[src/rtl/sseg_pkg.sv]
`default_nettype none
// ============================================================================
//  Module   : sseg_pkg
//  Purpose  : Shared constants for the seven-segment scan driver: converter
//             state encoding, active-low segment patterns {g,f,e,d,c,b,a},
//             largest displayable value and a nibble-to-segment decoder.
//  Revision : 1.0  initial release
// ============================================================================
package sseg_pkg;

  // Converter states
  localparam logic [1:0] IDLE  = 2'd0;
  localparam logic [1:0] SHIFT = 2'd1;
  localparam logic [1:0] LATCH = 2'd2;

  // Active-low segment patterns, bit order {g,f,e,d,c,b,a}
  localparam logic [6:0] SEG_DIGIT [0:9] = '{
    7'b1000000, 7'b1111001, 7'b0100100, 7'b0110000, 7'b0011001,
    7'b0010010, 7'b0000010, 7'b1111000, 7'b0000000, 7'b0010000
  };
  localparam logic [6:0] SEG_DASH  = 7'b0111111;
  localparam logic [6:0] SEG_BLANK = 7'b1111111;

  localparam int MAX_DISPLAY = 9999;

  // BCD nibble to segment pattern; non-decimal codes show nothing
  function automatic logic [6:0] seg_decode(input logic [3:0] nib);
    logic [6:0] seg;
    case (nib)
      4'd0:    seg = SEG_DIGIT[0];
      4'd1:    seg = SEG_DIGIT[1];
      4'd2:    seg = SEG_DIGIT[2];
      4'd3:    seg = SEG_DIGIT[3];
      4'd4:    seg = SEG_DIGIT[4];
      4'd5:    seg = SEG_DIGIT[5];
      4'd6:    seg = SEG_DIGIT[6];
      4'd7:    seg = SEG_DIGIT[7];
      4'd8:    seg = SEG_DIGIT[8];
      4'd9:    seg = SEG_DIGIT[9];
      default: seg = SEG_BLANK;
    endcase
    return seg;
  endfunction

endpackage
`default_nettype wire

[src/rtl/sseg_scan_driver_bin2bcd.sv]
`default_nettype none
// ============================================================================
//  Module   : bin2bcd_seq
//  Purpose  : Sequential shift-add-3 (double-dabble) binary to 4-digit BCD
//             converter. One strobe captures DIN; N shift cycles later the
//             result is presented for one LATCH cycle (done high) together
//             with an overflow flag for captured values above 9999.
//  Revision : 1.0  initial release
// ============================================================================
module bin2bcd_seq
  import sseg_pkg::*;
#(
  parameter int N = 14
) (
  input  logic         clk,
  input  logic         RESET,
  input  logic [N-1:0] DIN,
  input  logic         VALID,
  output logic         BUSY,
  output logic [15:0]  bcd,
  output logic         ovf,
  output logic         done
);

  localparam int c_CW = $clog2(N + 1);

  logic [1:0]      r_state;
  logic [N-1:0]    r_shift;
  logic [15:0]     r_scratch;
  logic [c_CW-1:0] r_bits;
  logic            r_ovf;

  logic [15:0]     w_adj;
  logic            w_din_ovf;

  // Range check on the raw input so LATCH can substitute the dash display
  assign w_din_ovf = ({{(32 - N){1'b0}}, DIN} > 32'(MAX_DISPLAY));

  // Add-3 correction on every scratch nibble that would exceed 9 after doubling
  for (genvar gi = 0; gi < 4; gi++) begin : g_adj
    assign w_adj[gi*4 +: 4] = (r_scratch[gi*4 +: 4] >= 4'd5)
                            ? r_scratch[gi*4 +: 4] + 4'd3
                            : r_scratch[gi*4 +: 4];
  end

  // Conversion FSM: capture, N correct-and-shift steps, then one latch cycle
  always_ff @(posedge clk) begin
    if (RESET) begin
      r_state   <= IDLE;
      r_shift   <= '0;
      r_scratch <= '0;
      r_bits    <= '0;
      r_ovf     <= 1'b0;
    end else begin
      case (r_state)
        IDLE: begin
          if (VALID) begin
            r_shift   <= DIN;
            r_scratch <= '0;
            r_bits    <= c_CW'(N);
            r_ovf     <= w_din_ovf;
            r_state   <= SHIFT;
          end
        end
        SHIFT: begin
          r_scratch <= {w_adj[14:0], r_shift[N-1]};
          r_shift   <= {r_shift[N-2:0], 1'b0};
          r_bits    <= r_bits - c_CW'(1);
          if (r_bits == c_CW'(1)) begin
            r_state <= LATCH;
          end
        end
        LATCH: begin
          r_state <= IDLE;
        end
        default: begin
          r_state <= IDLE;
        end
      endcase
    end
  end

  assign BUSY = (r_state != IDLE);
  assign done = (r_state == LATCH);
  assign bcd  = r_scratch;
  assign ovf  = r_ovf;

endmodule
`default_nettype wire

[src/rtl/sseg_scan_driver.sv]
`default_nettype none
// ============================================================================
//  Module   : sseg_scan_driver
//  Purpose  : Converts an N-bit count to BCD and drives a time-multiplexed
//             common-anode 4-digit seven-segment display. The last converted
//             value stays on the display while the next conversion runs.
//  Options  : LEADING_ZERO_BLANK_EN - blank leading zero digits (digit 0 is
//             always shown; overflow dashes are unaffected).
//  Revision : 1.0  initial release
// ============================================================================
module sseg_scan_driver
  import sseg_pkg::*;
#(
  parameter int N           = 14,
  parameter int REFRESH_DIV = 100000
) (
  input  logic         clk,
  input  logic         RESET,
  input  logic [N-1:0] DIN,
  input  logic         VALID,
  output logic         BUSY,
  output logic [6:0]   SEG,
  output logic [3:0]   AN,
  output logic         DP
);

  localparam int c_RW = (REFRESH_DIV > 2) ? $clog2(REFRESH_DIV) : 1;

  logic [c_RW-1:0] r_refresh;
  logic [1:0]      r_idx;
  logic [15:0]     r_disp;
  logic            r_disp_ovf;
  logic [6:0]      r_seg;
  logic [3:0]      r_an;

  logic [15:0]     w_bcd;
  logic            w_ovf;
  logic            w_done;
  logic [3:0]      w_nib;
  logic            w_blank;
  logic [6:0]      w_seg_next;

  bin2bcd_seq #(
    .N(N)
  ) u_bin2bcd (
    .clk  (clk),
    .RESET(RESET),
    .DIN  (DIN),
    .VALID(VALID),
    .BUSY (BUSY),
    .bcd  (w_bcd),
    .ovf  (w_ovf),
    .done (w_done)
  );

  // Display register: takes the new result only when a conversion finishes
  always_ff @(posedge clk) begin
    if (RESET) begin
      r_disp     <= '0;
      r_disp_ovf <= 1'b0;
    end else if (w_done) begin
      r_disp     <= w_bcd;
      r_disp_ovf <= w_ovf;
    end
  end

  // Refresh divider and digit index, free-running regardless of conversions
  always_ff @(posedge clk) begin
    if (RESET) begin
      r_refresh <= '0;
      r_idx     <= 2'd0;
    end else if (r_refresh == c_RW'(REFRESH_DIV - 1)) begin
      r_refresh <= '0;
      r_idx     <= r_idx + 2'd1;
    end else begin
      r_refresh <= r_refresh + c_RW'(1);
    end
  end

  // Select the active digit and decide what pattern it should show
  always_comb begin
    w_nib   = r_disp[{r_idx, 2'b00} +: 4];
    w_blank = 1'b0;
`ifdef LEADING_ZERO_BLANK_EN
    // A digit is a leading zero when it and every more significant digit are 0
    case (r_idx)
      2'd3:    w_blank = (r_disp[15:12] == 4'd0);
      2'd2:    w_blank = (r_disp[15:8]  == 8'd0);
      2'd1:    w_blank = (r_disp[15:4]  == 12'd0);
      default: w_blank = 1'b0;
    endcase
`endif
    if (r_disp_ovf) begin
      w_seg_next = SEG_DASH;
    end else if (w_blank) begin
      w_seg_next = SEG_BLANK;
    end else begin
      w_seg_next = seg_decode(w_nib);
    end
  end

  // Registered pin drivers so the display sees no combinational glitches
  always_ff @(posedge clk) begin
    if (RESET) begin
      r_seg <= SEG_DIGIT[0];
      r_an  <= 4'b1110;
    end else begin
      r_seg <= w_seg_next;
      r_an  <= ~(4'b0001 << r_idx);
    end
  end

  assign SEG = r_seg;
  assign AN  = r_an;
  assign DP  = 1'b1;

endmodule
`default_nettype wire

[config.mk]
export PLATFORM = asap7
export DESIGN_NAME = sseg_scan_driver
export DESIGN_NICKNAME = d
export VERILOG_FILES = /design/src/rtl/sseg_pkg.sv /design/src/rtl/sseg_scan_driver_bin2bcd.sv /design/src/rtl/sseg_scan_driver.sv
export SDC_FILE = /design/constraint.sdc
export NUM_CORES = 1
export LEC_CHECK = 0
export BUFFER_PORTS_ARGS = -buffer_cell BUFx4_ASAP7_75t_R
export CAP_MARGIN = 15
export CORE_MARGIN = 2
export CORE_UTILIZATION = 60
export CORNER = WC
export DETAILED_ROUTE_END_ITERATION = 7
export PLACE_DENSITY = 0.82
export SKIP_LAST_GASP = 1
export SLEW_MARGIN = 40
export SYNTH_ARGS = -nofsm -noshare
export SYNTH_HDL_FRONTEND = slang
export SYNTH_SLANG_ARGS = --single-unit
[constraint.sdc]
# times in ps, capacitances in fF
create_clock -name clk -period 463 [get_ports clk]
set_input_delay 0 -clock clk [delete_from_list [all_inputs] [get_ports clk]]
set_output_delay 0 -clock clk [all_outputs]
set_load 2 [all_outputs]
**After elaboration in Yosys (flattened, before gate mapping)**

Memory sizes are Yosys's and may differ from the RTL's.
Cells that the tools add are included.

- Bits in latches: 0
- Memories: 1
- ROM bits: 112
- Output and inout port bits: 13
- Word-level logic and storage cells: 54
- Flip-flop bits (word level): 84
- RAM bits: 0
- Input bits: 17

- Divide/modulo/power cells: 0
- Magnitude comparators: 5
- Multiply operators: 0
- Eq/ne operators: 6
- Bitwise operators: 1
- Multiplexer cells: 14
- Add/sub/neg operators: 7
- Shifts and indexed selects: 2
- Reductions and logical operators: 7

Memories:

| name | depth | bits a word | rd ports | clocked after memory_dff | wr ports | line | source |
|---|---|---|---|---|---|---|---|
| (no name shown) | 16 | 7 | 1 | 0 | 0 | sseg_pkg.sv:29 | `case (nib)` |

Operator list:

| cell | count |
|---|---|
| $pmux W16 S2 | 1 |
| $pmux W14 S2 | 1 |
| $add A17 B1 Y17 const B | 1 |
| $eq A17 B17 Y1 const B | 1 |
| $ge A4 B3 Y1 const B | 4 |
| $mux W16 | 1 |
| $mux W4 | 4 |
| $shiftx A16 B5 Y4 | 1 |
| $gt A14 B14 Y1 const B | 1 |
| $mux W14 | 1 |
| $add A4 B2 Y4 const B | 3 |
| $pmux W4 S2 | 1 |
| $mux W7 | 1 |
| $reduce_and A2 Y1 | 3 |
| $eq A4 B1 Y1 const B | 1 |
| $mux W2 | 2 |
| $not A4 Y4 | 1 |
| $pmux W2 S2 | 1 |
| $reduce_bool A2 Y1 | 2 |
| $shl A1 B2 Y4 const A | 1 |
| $sub A4 B1 Y4 const B | 1 |
| $add A3 B2 Y3 const B | 1 |
| $mux W3 | 1 |
| $add A2 B1 Y2 const B | 1 |
| 6 further kinds | 6 |

**Longest topological paths before layout**

Gate-level depths: netlist of run 1.

- Word-level depth: 3
- Depth in mapped cells: 7
- Mapped depth without buffers: 5

**Hierarchy**

Synthesis of run 1 repeated with hierarchy kept, for this count alone.

- Cell total of the unflattened synthesis: 515
- Area, all modules: 65.071 µm²

By module, submodules not included:

| module | times used | cells an instance | seq. area each (µm²) | area each (µm²) |
|---|---|---|---|---|
| sseg_scan_driver | 1 | 259 | 13.705 | 33.694 |
| bin2bcd_seq | 1 | 256 | 10.789 | 31.376 |

**Worst setup path after synthesis of run 1**

Ideal clock, no wire load.

- Path type: register to register
- Start: register r_refresh[0]
- End: register r_refresh[16]
- Cell stages (with the launch flop): 7
- Path buffers: 1
- Clock period less this slack: 425.9 ps
- Data arrival time: 398.3 ps
- Setup time: 27.5 ps
- Slack: 37.1 ps
- Data required time: 435.5 ps
- Cell sequence: DFFHQNx1 OR5x1 BUFx6f OR4x2 OR4x1 XNOR2x1 AND2x4

- Word-level cells in the longest chain between the ends: 2
- Elaborated cells between the ends (all ways): 3
- Classes of those cells: add/sub (1); eq/ne (1); reduce/logical (1)

Ends and longest elaborated chain:

| item | line | source |
|---|---|---|
| start: declaration | sseg_scan_driver.sv:29 | `logic [c_RW-1:0] r_refresh;` |
| start signal: assignment | sseg_scan_driver.sv:76 | `r_refresh <= r_refresh + c_RW'(1);` |
| parallel branches: the longest is 2 deep, another holds $add A17 B1 Y17 | - |  |

Several ways; the timed one is not identified.
A chain may end at the register's enable or synchronous reset.

**Final worst setup path of run 1**

- Start: register r_refresh[3]
- End: register r_refresh[16]

The elaborated chain is that of the path after synthesis.

==> results of run 1 <==
## how the worst min path moves through the flow
stage / cells after the start / start / endpoint
after floorplan: 2 / DIN[13] / u_bin2bcd.ovf
after global placement: 2 / RESET / u_bin2bcd.bcd[15]
after detailed placement: 2 / RESET / u_bin2bcd.bcd[15]
after CTS: 4 / VALID / u_bin2bcd.r_state[0]
after global routing: 5 / DIN[0] / u_bin2bcd.r_shift[0]
final: 5 / DIN[0] / u_bin2bcd.r_shift[0]
## worst max-delay path: cells and delay by family (launching register included)
family        cells  cell delay [ps]
flops             1               99
simple gates      4              299
xor+xnor          1               24
## cells by family after synthesis
family / Yosys count / share of synthesized area
AO/OA/AOI/OAI: 131 / 0.264
XOR/XNOR: 7 / 0.0184
buffers and inverters: 107 / 0.104
flip-flops: 84 / 0.396
other: 1 / 0.000706
AND/OR/NAND/NOR: 148 / 0.218
## routing by layer
layer  track usage  wire, um  up-vias
M7               0         0        -
M6               0         0        0
M5          0.0180        20        0
M4          0.0251        84       18
M3           0.134       532      164
M2           0.132       397     2261
M1               -         -     1698
## registers in the layout (all words and copies together) (netlist names)
register	cells
r_refresh	17
r_disp	16
u_bin2bcd.bcd	16
u_bin2bcd.r_shift	14
SEG	7
AN	4
u_bin2bcd.r_bits	4
r_idx	2
u_bin2bcd.r_state	2
r_disp_ovf	1
u_bin2bcd.ovf	1
## Yosys cell counts (3+ instances only)
cell type,instances,share of area
DFFHQNx1_ASAP7_75t_R,84,0.40
NAND2x1_ASAP7_75t_R,57,0.081
INVx1_ASAP7_75t_R,51,0.036
BUFx2_ASAP7_75t_R,47,0.055
OA211x2_ASAP7_75t_R,44,0.083
AO21x1_ASAP7_75t_R,20,0.028
OR3x1_ASAP7_75t_R,20,0.028
AND3x1_ASAP7_75t_R,17,0.024
AND2x2_ASAP7_75t_R,16,0.023
AOI211x1_ASAP7_75t_R,16,0.045
OA21x2_ASAP7_75t_R,14,0.023
AND4x1_ASAP7_75t_R,9,0.015
AO32x1_ASAP7_75t_R,8,0.015
AOI21x1_ASAP7_75t_R,8,0.015
OR4x1_ASAP7_75t_R,8,0.013
NOR2x1_ASAP7_75t_R,7,0.0099
BUFx3_ASAP7_75t_R,5,0.0071
OAI21x1_ASAP7_75t_R,5,0.0094
OAI22x1_ASAP7_75t_R,5,0.012
OR2x2_ASAP7_75t_R,5,0.0071
XNOR2x2_ASAP7_75t_R,4,0.010
AO22x1_ASAP7_75t_R,3,0.0064
INVx2_ASAP7_75t_R,3,0.0028
OA31x2_ASAP7_75t_R,3,0.011
## power by group
group | switching, uW | internal (uW)
logic | 23.9 | 23.9
clock network | 52.5 | 30.8
registers | 5.21 | 178
total | 81.6 | 232
## layout make-up
| type | instances | area [um2] | share of cell area |
|---|---|---|---|
| Clock inverter | 1 | 0.0729 | 0.00108 |
| Timing Repair Buffer | 75 | 6.46 | 0.0953 |
| Clock buffer | 13 | 1.17 | 0.0172 |
| Tie cell | 1 | 0.0437 | 0.000645 |
| Multi-Input combinational cell | 286 | 31.0 | 0.457 |
| Inverter | 54 | 2.42 | 0.0357 |
| Tap cell | 74 | 2.16 | 0.0318 |
| Sequential cell | 84 | 24.5 | 0.361 |
## stage by stage
| step | setup WS, ps | cell area [um2] | hold WS [ps] | instances |
|---|---|---|---|---|
| after floorplan | 37.1 | 61.9 | 35.6 | 478 |
| after global placement | 28.9 | 64.0 | 37.2 | 539 |
| after detailed placement | 24.6 | 64.0 | 38.5 | 539 |
| after CTS | 12.9 | 67.6 | 2.45 | 586 |
| after global routing | 3.55 | 67.8 | 3.84 | 588 |
| final | 17.2 | 67.8 | 14.2 | 588 |
## timing repair
item / in CTS / in global routing
gates resized for setup: 0 / 0
setup buffers: 0 / 1
setup endpoints to repair: 0 / 1
hold buffers: 33 / 1
hold endpoints to repair: 35 / 1
==> flow_summary_export.csv, run 1 <==
group,metric,value,unit
logic_synthesis,ys_seq_area_frac,0.396,
setup_path,path_cells,"OR5x1, OR4x2, OR4x1, XNOR2x1, AND2x4",
finish,final_nets,528,
global_routing,global_route.usage.total,0.0635,
detailed_routing,vias,4141,
logic_synthesis,syn_area_per_cell,0.130,um2
setup_path,reg2reg_from,"r_refresh[3]",
global_routing,grt_max_degree,35,
pwr,vdd_ir_drop_max,1620,uV
outcome,status,"complete, no violations",
setup_path,critical_path.startpoint,"r_refresh[3]",
floorplanning,floorplan.core_area,101,um2
setup_path,cp.arrival,521,ps
clock_tree,cts_buf_count,9,
setup_path,critPathRequiredTime,538,ps
setup_path,cp_max_delay_cell,"OR5x1_ASAP7_75t_R",
detailed_routing,detail_route.wl_per_cell,1.76,um
detailed_routing,post-route-drc-count,0,
finish,filler_cell_count,495,
floorplanning,die_width,14.2,um
finish,layout.core_utilization,0.672,
placement,gp_congestion,0.570,
timing,grt_setup_unrepaired,"false",
setup_path,r2r_slack,17,ps
pwr,power.static_leakage,0.870,uW
logic_synthesis,syn-num-nets,495,
clock_tree,clk-insertion-delay-late,97,ps
clock_tree,cts_max_path_buffers,2,
logic_synthesis,postSynth.asyncResetShare,0,
finish,final_cell_mix,"DFFHQNx1_ASAP7_75t_R (84), NAND2x1_ASAP7_75t_R (57), BUFx2_ASAP7_75t_R (53)",
timing,worst-slew-pin-transition,172,ps
global_routing,overflow,0,
clock_tree,cts-root-buf,"BUFx2_ASAP7_75t_R",
detailed_routing,drtPass1Iterations,4,
logic_synthesis,synth.lib_cells_used.distinct,38,
detailed_routing,drt_iter0_drc,133,
worst_hold_path,holdCritPathClass,"input pin to flop",
logic_synthesis,yosys_warnings,1,
floorplanning,die-height,14.2,um
clock_tree,tritoncts,"done",
setup_path,rr_endpoint,"r_refresh[16]",
placement,detailedPlacementHpwl,739,um
timing,setup-tns-final,0,ps
setup_path,critical_path.endpoint,"r_refresh[16]",
detailed_routing,route.antenna.remaining_nets,0,
logic_synthesis,dominantRegCellSynth,"DFFHQNx1_ASAP7_75t_R",
timing,hold_viol_final,0,
pwr,fin_total_pwr,315,uW
placement,place.port_buffers,28,
timing,timing.max_slew.rel_slack,0.463,
floorplanning,initial_core_util,0.614,
timing,timing.final.setup_violations,0,
global_routing,grt_pass1_wl,1.69,mm
finish,final_common_cell,"DFFHQNx1_ASAP7_75t_R",
global_routing,first_global_vias,3811,
setup_path,critical_path.endpoint_type,"flop",
clock_tree,path_clk_slew,60,ps
logic_synthesis,postSynthRegisterBits,84,
timing,max_freq,2240,MHz
setup_path,worst-setup-path-type,"flop to flop",
floorplanning,placementRows,37,
floorplanning,area_of_the_die,200,um2
logic_synthesis,syn_area,61.9,um2
setup_path,r2r_cells,5,
run,drv_cap,0,
clock_tree,cts.htree.levels,3,
logic_synthesis,synth_cells,478,
finish,layout-area-overhead-vs-synth,9.47,%
setup_path,worstPathMaxFanout,8,
floorplanning,ioPinCount,30,
pwr,powerDensity,4650,mW/mm2
detailed_routing,detail_route.vias_per_cell,7.04,
setup_path,cp_slowest_stage_delay,108,ps
detailed_routing,drt-total-wl,1.04,mm
finish,antennaDiodeCount,0,
timing,finalCritPeriodShare,0.963,
finish,drive_gt1_frac,0.372,
timing,final_max_slew_viol_count,0,
timing,timing.final.crit_period,446,ps
timing,finClkSkew,9.30,ps
setup_path,critical_path.startpoint_type,"flop",
clock_tree,numClockSinks,84,
Power figures use the tool's default switching activity.
==> run 2: changes to the inputs <==
Settings changed: CTS_BUF_LIST from default to BUFx16f_ASAP7_75t_R.
==> flow_summary_export.csv, run 2 (synthesis gave the netlist of run 1 again) <==
group,metric,value,unit
setup_path,cp.arrival,495,ps
detailed_routing,route.antenna.remaining_nets,0,
placement,gp_congestion,0.570,
finish,antennaDiodeCount,0,
setup_path,critical_path.startpoint_type,"flop",
global_routing,first_global_vias,3603,
setup_path,worstPathMaxFanout,8,
clock_tree,numClockSinks,84,
clock_tree,cts-root-buf,"BUFx16f_ASAP7_75t_R",
pwr,power.switching_fraction,0.229,
timing,hold_viol_final,0,
timing,setup-tns-final,0,ps
detailed_routing,post-route-drc-count,0,
outcome,status,"complete, no violations",
global_routing,overflow,0,
setup_path,worst-setup-path-type,"flop to flop",
setup_path,critPathRequiredTime,521,ps
clock_tree,cts_resized,0,
global_routing,global_route.usage.total,0.0615,
pwr,netSwitchingPower,92.0,uW
setup_path,critical_path.endpoint_type,"flop",
timing,timing.max_slew.rel_slack,0.462,
pwr,share_of_total_power_in_combinational_logic,0.111,
pwr,fin_total_pwr,401,uW
detailed_routing,drtPass1Iterations,4,
detailed_routing,drt_iter0_drc,143,
timing,finClkSkew,4.30,ps
clock_tree,clk-insertion-delay-late,66,ps
setup_path,cp_slowest_stage_delay,110,ps
finish,most_flops_register,"r_refresh",
finish,largest_register_ffs,17,
timing,finalCritPeriodShare,0.945,
detailed_routing,vias,3912,
global_routing,grt_max_degree,35,
timing,timing.final.crit_period,437,ps
detailed_routing,detail_route.wl_per_cell,1.80,um
run,drv_cap,0,
placement,placed_cell_area,64.0,um2
clock_tree,cts_buf_count,9,
pwr,vdd_ir_drop_max,2820,uV
timing,worst-slew-pin-transition,172,ps
global_routing,grt_pass1_wl,1.63,mm
placement,place.port_buffers,28,
finish,final_common_cell,"DFFHQNx1_ASAP7_75t_R",
floorplanning,die-height,14.2,um
setup_path,path_cells,"OR5x1, OR4x2, OR4x1, XNOR2x1, AND2x4",
clock_tree,cts_max_path_buffers,2,
clock_tree,tritoncts,"done",
floorplanning,area_of_the_die,200,um2
pwr,power.static_leakage,0.886,uW
finish,final_nets,495,
placement,detailedPlacementHpwl,739,um
timing,grt_setup_unrepaired,"false",
detailed_routing,drt-total-wl,997,um
setup_path,cp_max_delay_cell,"OR5x1_ASAP7_75t_R",
floorplanning,initial_core_util,0.614,
timing,timing.hold.ws,8.36,ps
detailed_routing,detail_route.vias_per_cell,7.05,
finish,finalInstanceArea,67.3,um2
floorplanning,die_width,14.2,um
timing,final_max_slew_viol_count,0,
timing,timing.final.setup_violations,0,
clock_tree,cts.htree.levels,3,
finish,final_cell_mix,"DFFHQNx1_ASAP7_75t_R (84), NAND2x1_ASAP7_75t_R (57), INVx1_ASAP7_75t_R (51)",
floorplanning,ioPinCount,30,
finish,layout-area-overhead-vs-synth,8.71,%
pwr,cellInternalPower,308,uW
timing,max_freq,2290,MHz
pwr,power.clock.fraction,0.425,
finish,drive_gt1_frac,0.326,
clock_tree,path_clk_slew,15,ps
pwr,share_of_power_burned_in_registers,0.464,
worst_hold_path,holdCritPathClass,"input pin to flop",
floorplanning,floorplan.core_area,101,um2
pwr,powerDensity,5960,mW/mm2
floorplanning,placementRows,37,
## run 2: cell count changes in the layout (fill, tap and decap cells not counted), sizes merged
cell	previous run	this run
INV	55	59
BUF	88	51
## run 2: metal layers
layer,vias up,routed length [um],GRT usage
M1,1631,-,-
M2,2125,380,0.130
M3,146,508,0.125
M4,10,92,0.0299
M5,0,16,0.0145
M6,0,0,0
M7,-,0,0
## run 2: power groups by stage
stage	sequential, uW	combinational, uW	clock (uW)
2_1_floorplan	190	37.5	0
3_3_place_gp	190	43.9	0
3_5_place_dp	190	44.4	0
4_1_cts	186	44.9	171
5_1_grt	187	46.9	178
6_report	186	44.7	170
## run 2: timing repair
action | in CTS | in global routing
setup buffers | 0 | 0
hold buffers | 2 | 0
hold endpoints to repair | 1 | 0
## run 2: path summary, 6_finish.rpt
kind	to	depth (start not counted)	from	slack (ps)
worst max-delay path	r_refresh[16]	5	r_refresh[2]	26
worst min-delay path	u_bin2bcd.ovf	3	DIN[13]	8
worst max register to register	r_refresh[16]	5	r_refresh[2]	26
worst min register to register	u_bin2bcd.bcd[0]	1	u_bin2bcd.r_shift[13]	85
## run 2: layout make-up
| type | instances | area, um2 |
|---|---|---|
| clock inverters | 5 | 0.292 |
| inverters | 54 | 2.42 |
| clock buffers | 9 | 2.89 |
| flip-flops and latches | 84 | 24.5 |
| fillers | 504 | 33.6 |
| well taps | 74 | 2.16 |
| repair buffers | 42 | 4.05 |
| tie cells | 1 | 0.0437 |
| multi-input cells | 286 | 31.0 |
## run 2: worst max-delay path: cells and delay by family (launching register included)
family | cells | cell delay, ps
xor+xnor | 1 | 38
flops | 1 | 89
simple gates | 4 | 302
## run 2: per-stage QoR
stage | setup WS (ps) | util | instances
final | 25.6 | 0.667 | 555
after global routing | 6.42 | 0.667 | 555
after detailed placement | 24.6 | 0.634 | 539
after global placement | 28.9 | 0.634 | 539
after floorplan | 37.1 | - | 478
after CTS | 25.2 | 0.667 | 555
==> run 3: changes to the inputs <==
Settings changed: CELL_PAD_IN_SITES_DETAIL_PLACEMENT from default to 1, CELL_PAD_IN_SITES_GLOBAL_PLACEMENT from default to 1, CORE_UTILIZATION 60 to 49, PLACE_DENSITY 0.82 to 0.83.
==> flow_summary_export.csv, run 3 (synthesis gave the netlist of run 1 again) <==
group,metric,value,unit
detailed_routing,drt_iter0_drc,141,
global_routing,global_route.usage.total,0.0589,
pwr,cellInternalPower,320,uW
detailed_routing,vias,3960,
detailed_routing,drtPass1Iterations,4,
global_routing,grt_max_degree,27,
floorplanning,floorplan.core_area,124,um2
pwr,share_of_total_power_in_combinational_logic,0.107,
pwr,share_of_power_burned_in_registers,0.447,
clock_tree,cts_resized,0,
finish,final_nets,497,
setup_path,critical_path.startpoint_type,"flop",
run,drv_cap,0,
finish,stdcell_count,566,
setup_path,cp.depth,5,
clock_tree,cts-root-buf,"BUFx16f_ASAP7_75t_R",
timing,timing.hold.ws,6.73,ps
pwr,fin_total_pwr,416,uW
setup_path,critical_path.startpoint,"r_refresh[3]",
detailed_routing,m2Wirelength,441,um
pwr,power.clock.fraction,0.446,
finish,largest_register_ffs,17,
clock_tree,cts_buf_count,9,
pwr,power.switching_fraction,0.230,
worst_hold_path,source_of_the_worst_hold_timing_path,"DIN[13]",
detailed_routing,detail_route.vias_per_cell,7.00,
pwr,power.static_leakage,0.892,uW
finish,filler_cell_count,830,
finish,most_flops_register,"r_refresh",
placement,place.detailed.instances,550,
floorplanning,die-height,15.2,um
floorplanning,initial_core_util,0.500,
setup_path,cp_max_delay_cell,"OR5x1_ASAP7_75t_R",
finish,final_common_cell,"DFFHQNx1_ASAP7_75t_R",
setup_path,worstPathMaxFanout,14,
detailed_routing,post-route-drc-count,0,
placement,detailedPlacementHpwl,798,um
floorplanning,die_width,15.2,um
finish,final_cell_mix,"DFFHQNx1_ASAP7_75t_R (84), NAND2x1_ASAP7_75t_R (57), INVx1_ASAP7_75t_R (50)",
outcome,status,"complete, no violations",
setup_path,critical_path.n_buffers_inverters,1,
clock_tree,tritoncts,"done",
finish,layout-area-overhead-vs-synth,9.65,%
timing,finalCritPeriodShare,0.959,
finish,layout.area.seq,24.5,um2
pwr,powerDensity,6130,mW/mm2
global_routing,grt_pass1_wl,1.79,mm
finish,drive_gt1_frac,0.333,
detailed_routing,routed-wl-m4,75,um
clock_tree,numClockSinks,84,
floorplanning,area_of_the_die,232,um2
finish,finalInstanceArea,67.9,um2
timing,worst-slew-pin-transition,154,ps
setup_path,path_cells,"OR5x1, INVx1, AND4x1, NOR2x1, AND2x2",
detailed_routing,detail_route.wl_per_cell,1.91,um
detailed_routing,m3_wirelength,539,um
timing,hold_viol_final,0,
setup_path,cp_slowest_stage_delay,114,ps
setup_path,critical_path.top_delay_family,"simple AND/OR/NAND/NOR gates",
placement,placed_cell_area,64.3,um2
timing,grt_setup_unrepaired,"false",
timing,timing.max_slew.rel_slack,0.518,
pwr,netSwitchingPower,95.7,uW
global_routing,first_global_vias,3790,
worst_hold_path,holdCritPathClass,"input pin to flop",
setup_path,worst-setup-path-type,"flop to flop",
placement,place.port_buffers,28,
timing,finClkSkew,4.68,ps
pwr,vdd_ir_drop_max,4210,uV
finish,antennaDiodeCount,0,
floorplanning,ioPinCount,30,
clock_tree,cts_max_path_buffers,2,
setup_path,r2r_cells,5,
setup_path,cp.arrival,501,ps
finish,multi_input_area,31.0,um2
detailed_routing,drt-total-wl,1.08,mm
placement,gp_congestion,0.547,
clock_tree,cts.htree.levels,3,
timing,final_max_slew_viol_count,0,
setup_path,critical_path.endpoint_type,"flop",
clock_tree,path_clk_slew,16,ps
timing,setup-tns-final,0,ps
clock_tree,clk-insertion-delay-late,66,ps
timing,timing.final.crit_period,444,ps
global_routing,overflow,0,
setup_path,critPathRequiredTime,520,ps
timing,timing.final.setup_violations,0,
floorplanning,placementRows,41,
worst_hold_path,hold-path-cell-count,3,
timing,max_freq,2250,MHz
setup_path,reg2reg_from,"r_refresh[3]",
detailed_routing,route.antenna.remaining_nets,0,
==> run 3: cell count changes in the layout (fill, tap and decap cells not counted), sizes merged <==
cell  before  now
BUF       51   54
==> run 3: per-layer routing <==
layer | track usage | part of all wire
M7 | 0 | 0
M3 | 0.117 | 0.50
M4 | 0.0227 | 0.069
M2 | 0.128 | 0.41
M6 | 0 | 0
M5 | 0.0198 | 0.021
==> run 3: layout make-up <==
class,instances,area share
Clock inverter,5,0.00451
Clock buffer,10,0.0472
Tie cell,1,0.000644
Sequential cell,84,0.361
Multi-Input combinational cell,286,0.456
Tap cell,82,0.0352
Timing Repair Buffer,44,0.0599
Inverter,54,0.0356
==> run 3: worst paths after layout <==
path                          end  slack (ps)
max reg2reg          r_refresh[1]          19
min                 u_bin2bcd.ovf           7
max                  r_refresh[1]          19
min reg2reg  u_bin2bcd.r_shift[4]          84
==> run 3: repair_timing <==
item / in CTS / in global routing
hold buffers: 1 / 0
endpoints found under the hold margin: 15 / 0
setup buffers: 0 / 0
==> run 3: worst reg2reg max path, stage delays in order (launching register included) <==
cell and delay, ps:
DFFHQNx1_ASAP7_75t_R 89, OR5x1_ASAP7_75t_R 114, INVx1_ASAP7_75t_R 27, AND4x1_ASAP7_75t_R 68, NOR2x1_ASAP7_75t_R 76, AND2x2_ASAP7_75t_R 62
==> run 3: per-stage QoR <==
stage / utilization / setup WS, ps
finish: 0.549 / 19.0
CTS: 0.549 / 19.9
global placement: 0.520 / 29.5
detailed placement: 0.520 / 19.3
global route: 0.549 / 3.03
floorplan: - / 37.1
==> run 3: power by group through the flow <==
stage               registers (uW)  clock network, uW  logic (uW)
global route                   186                194        47.2
detailed placement             190                  0        44.7
global placement               190                  0        44.2
floorplan                      190                  0        37.5
CTS                            186                188        45.1
finish                         186                185        44.6
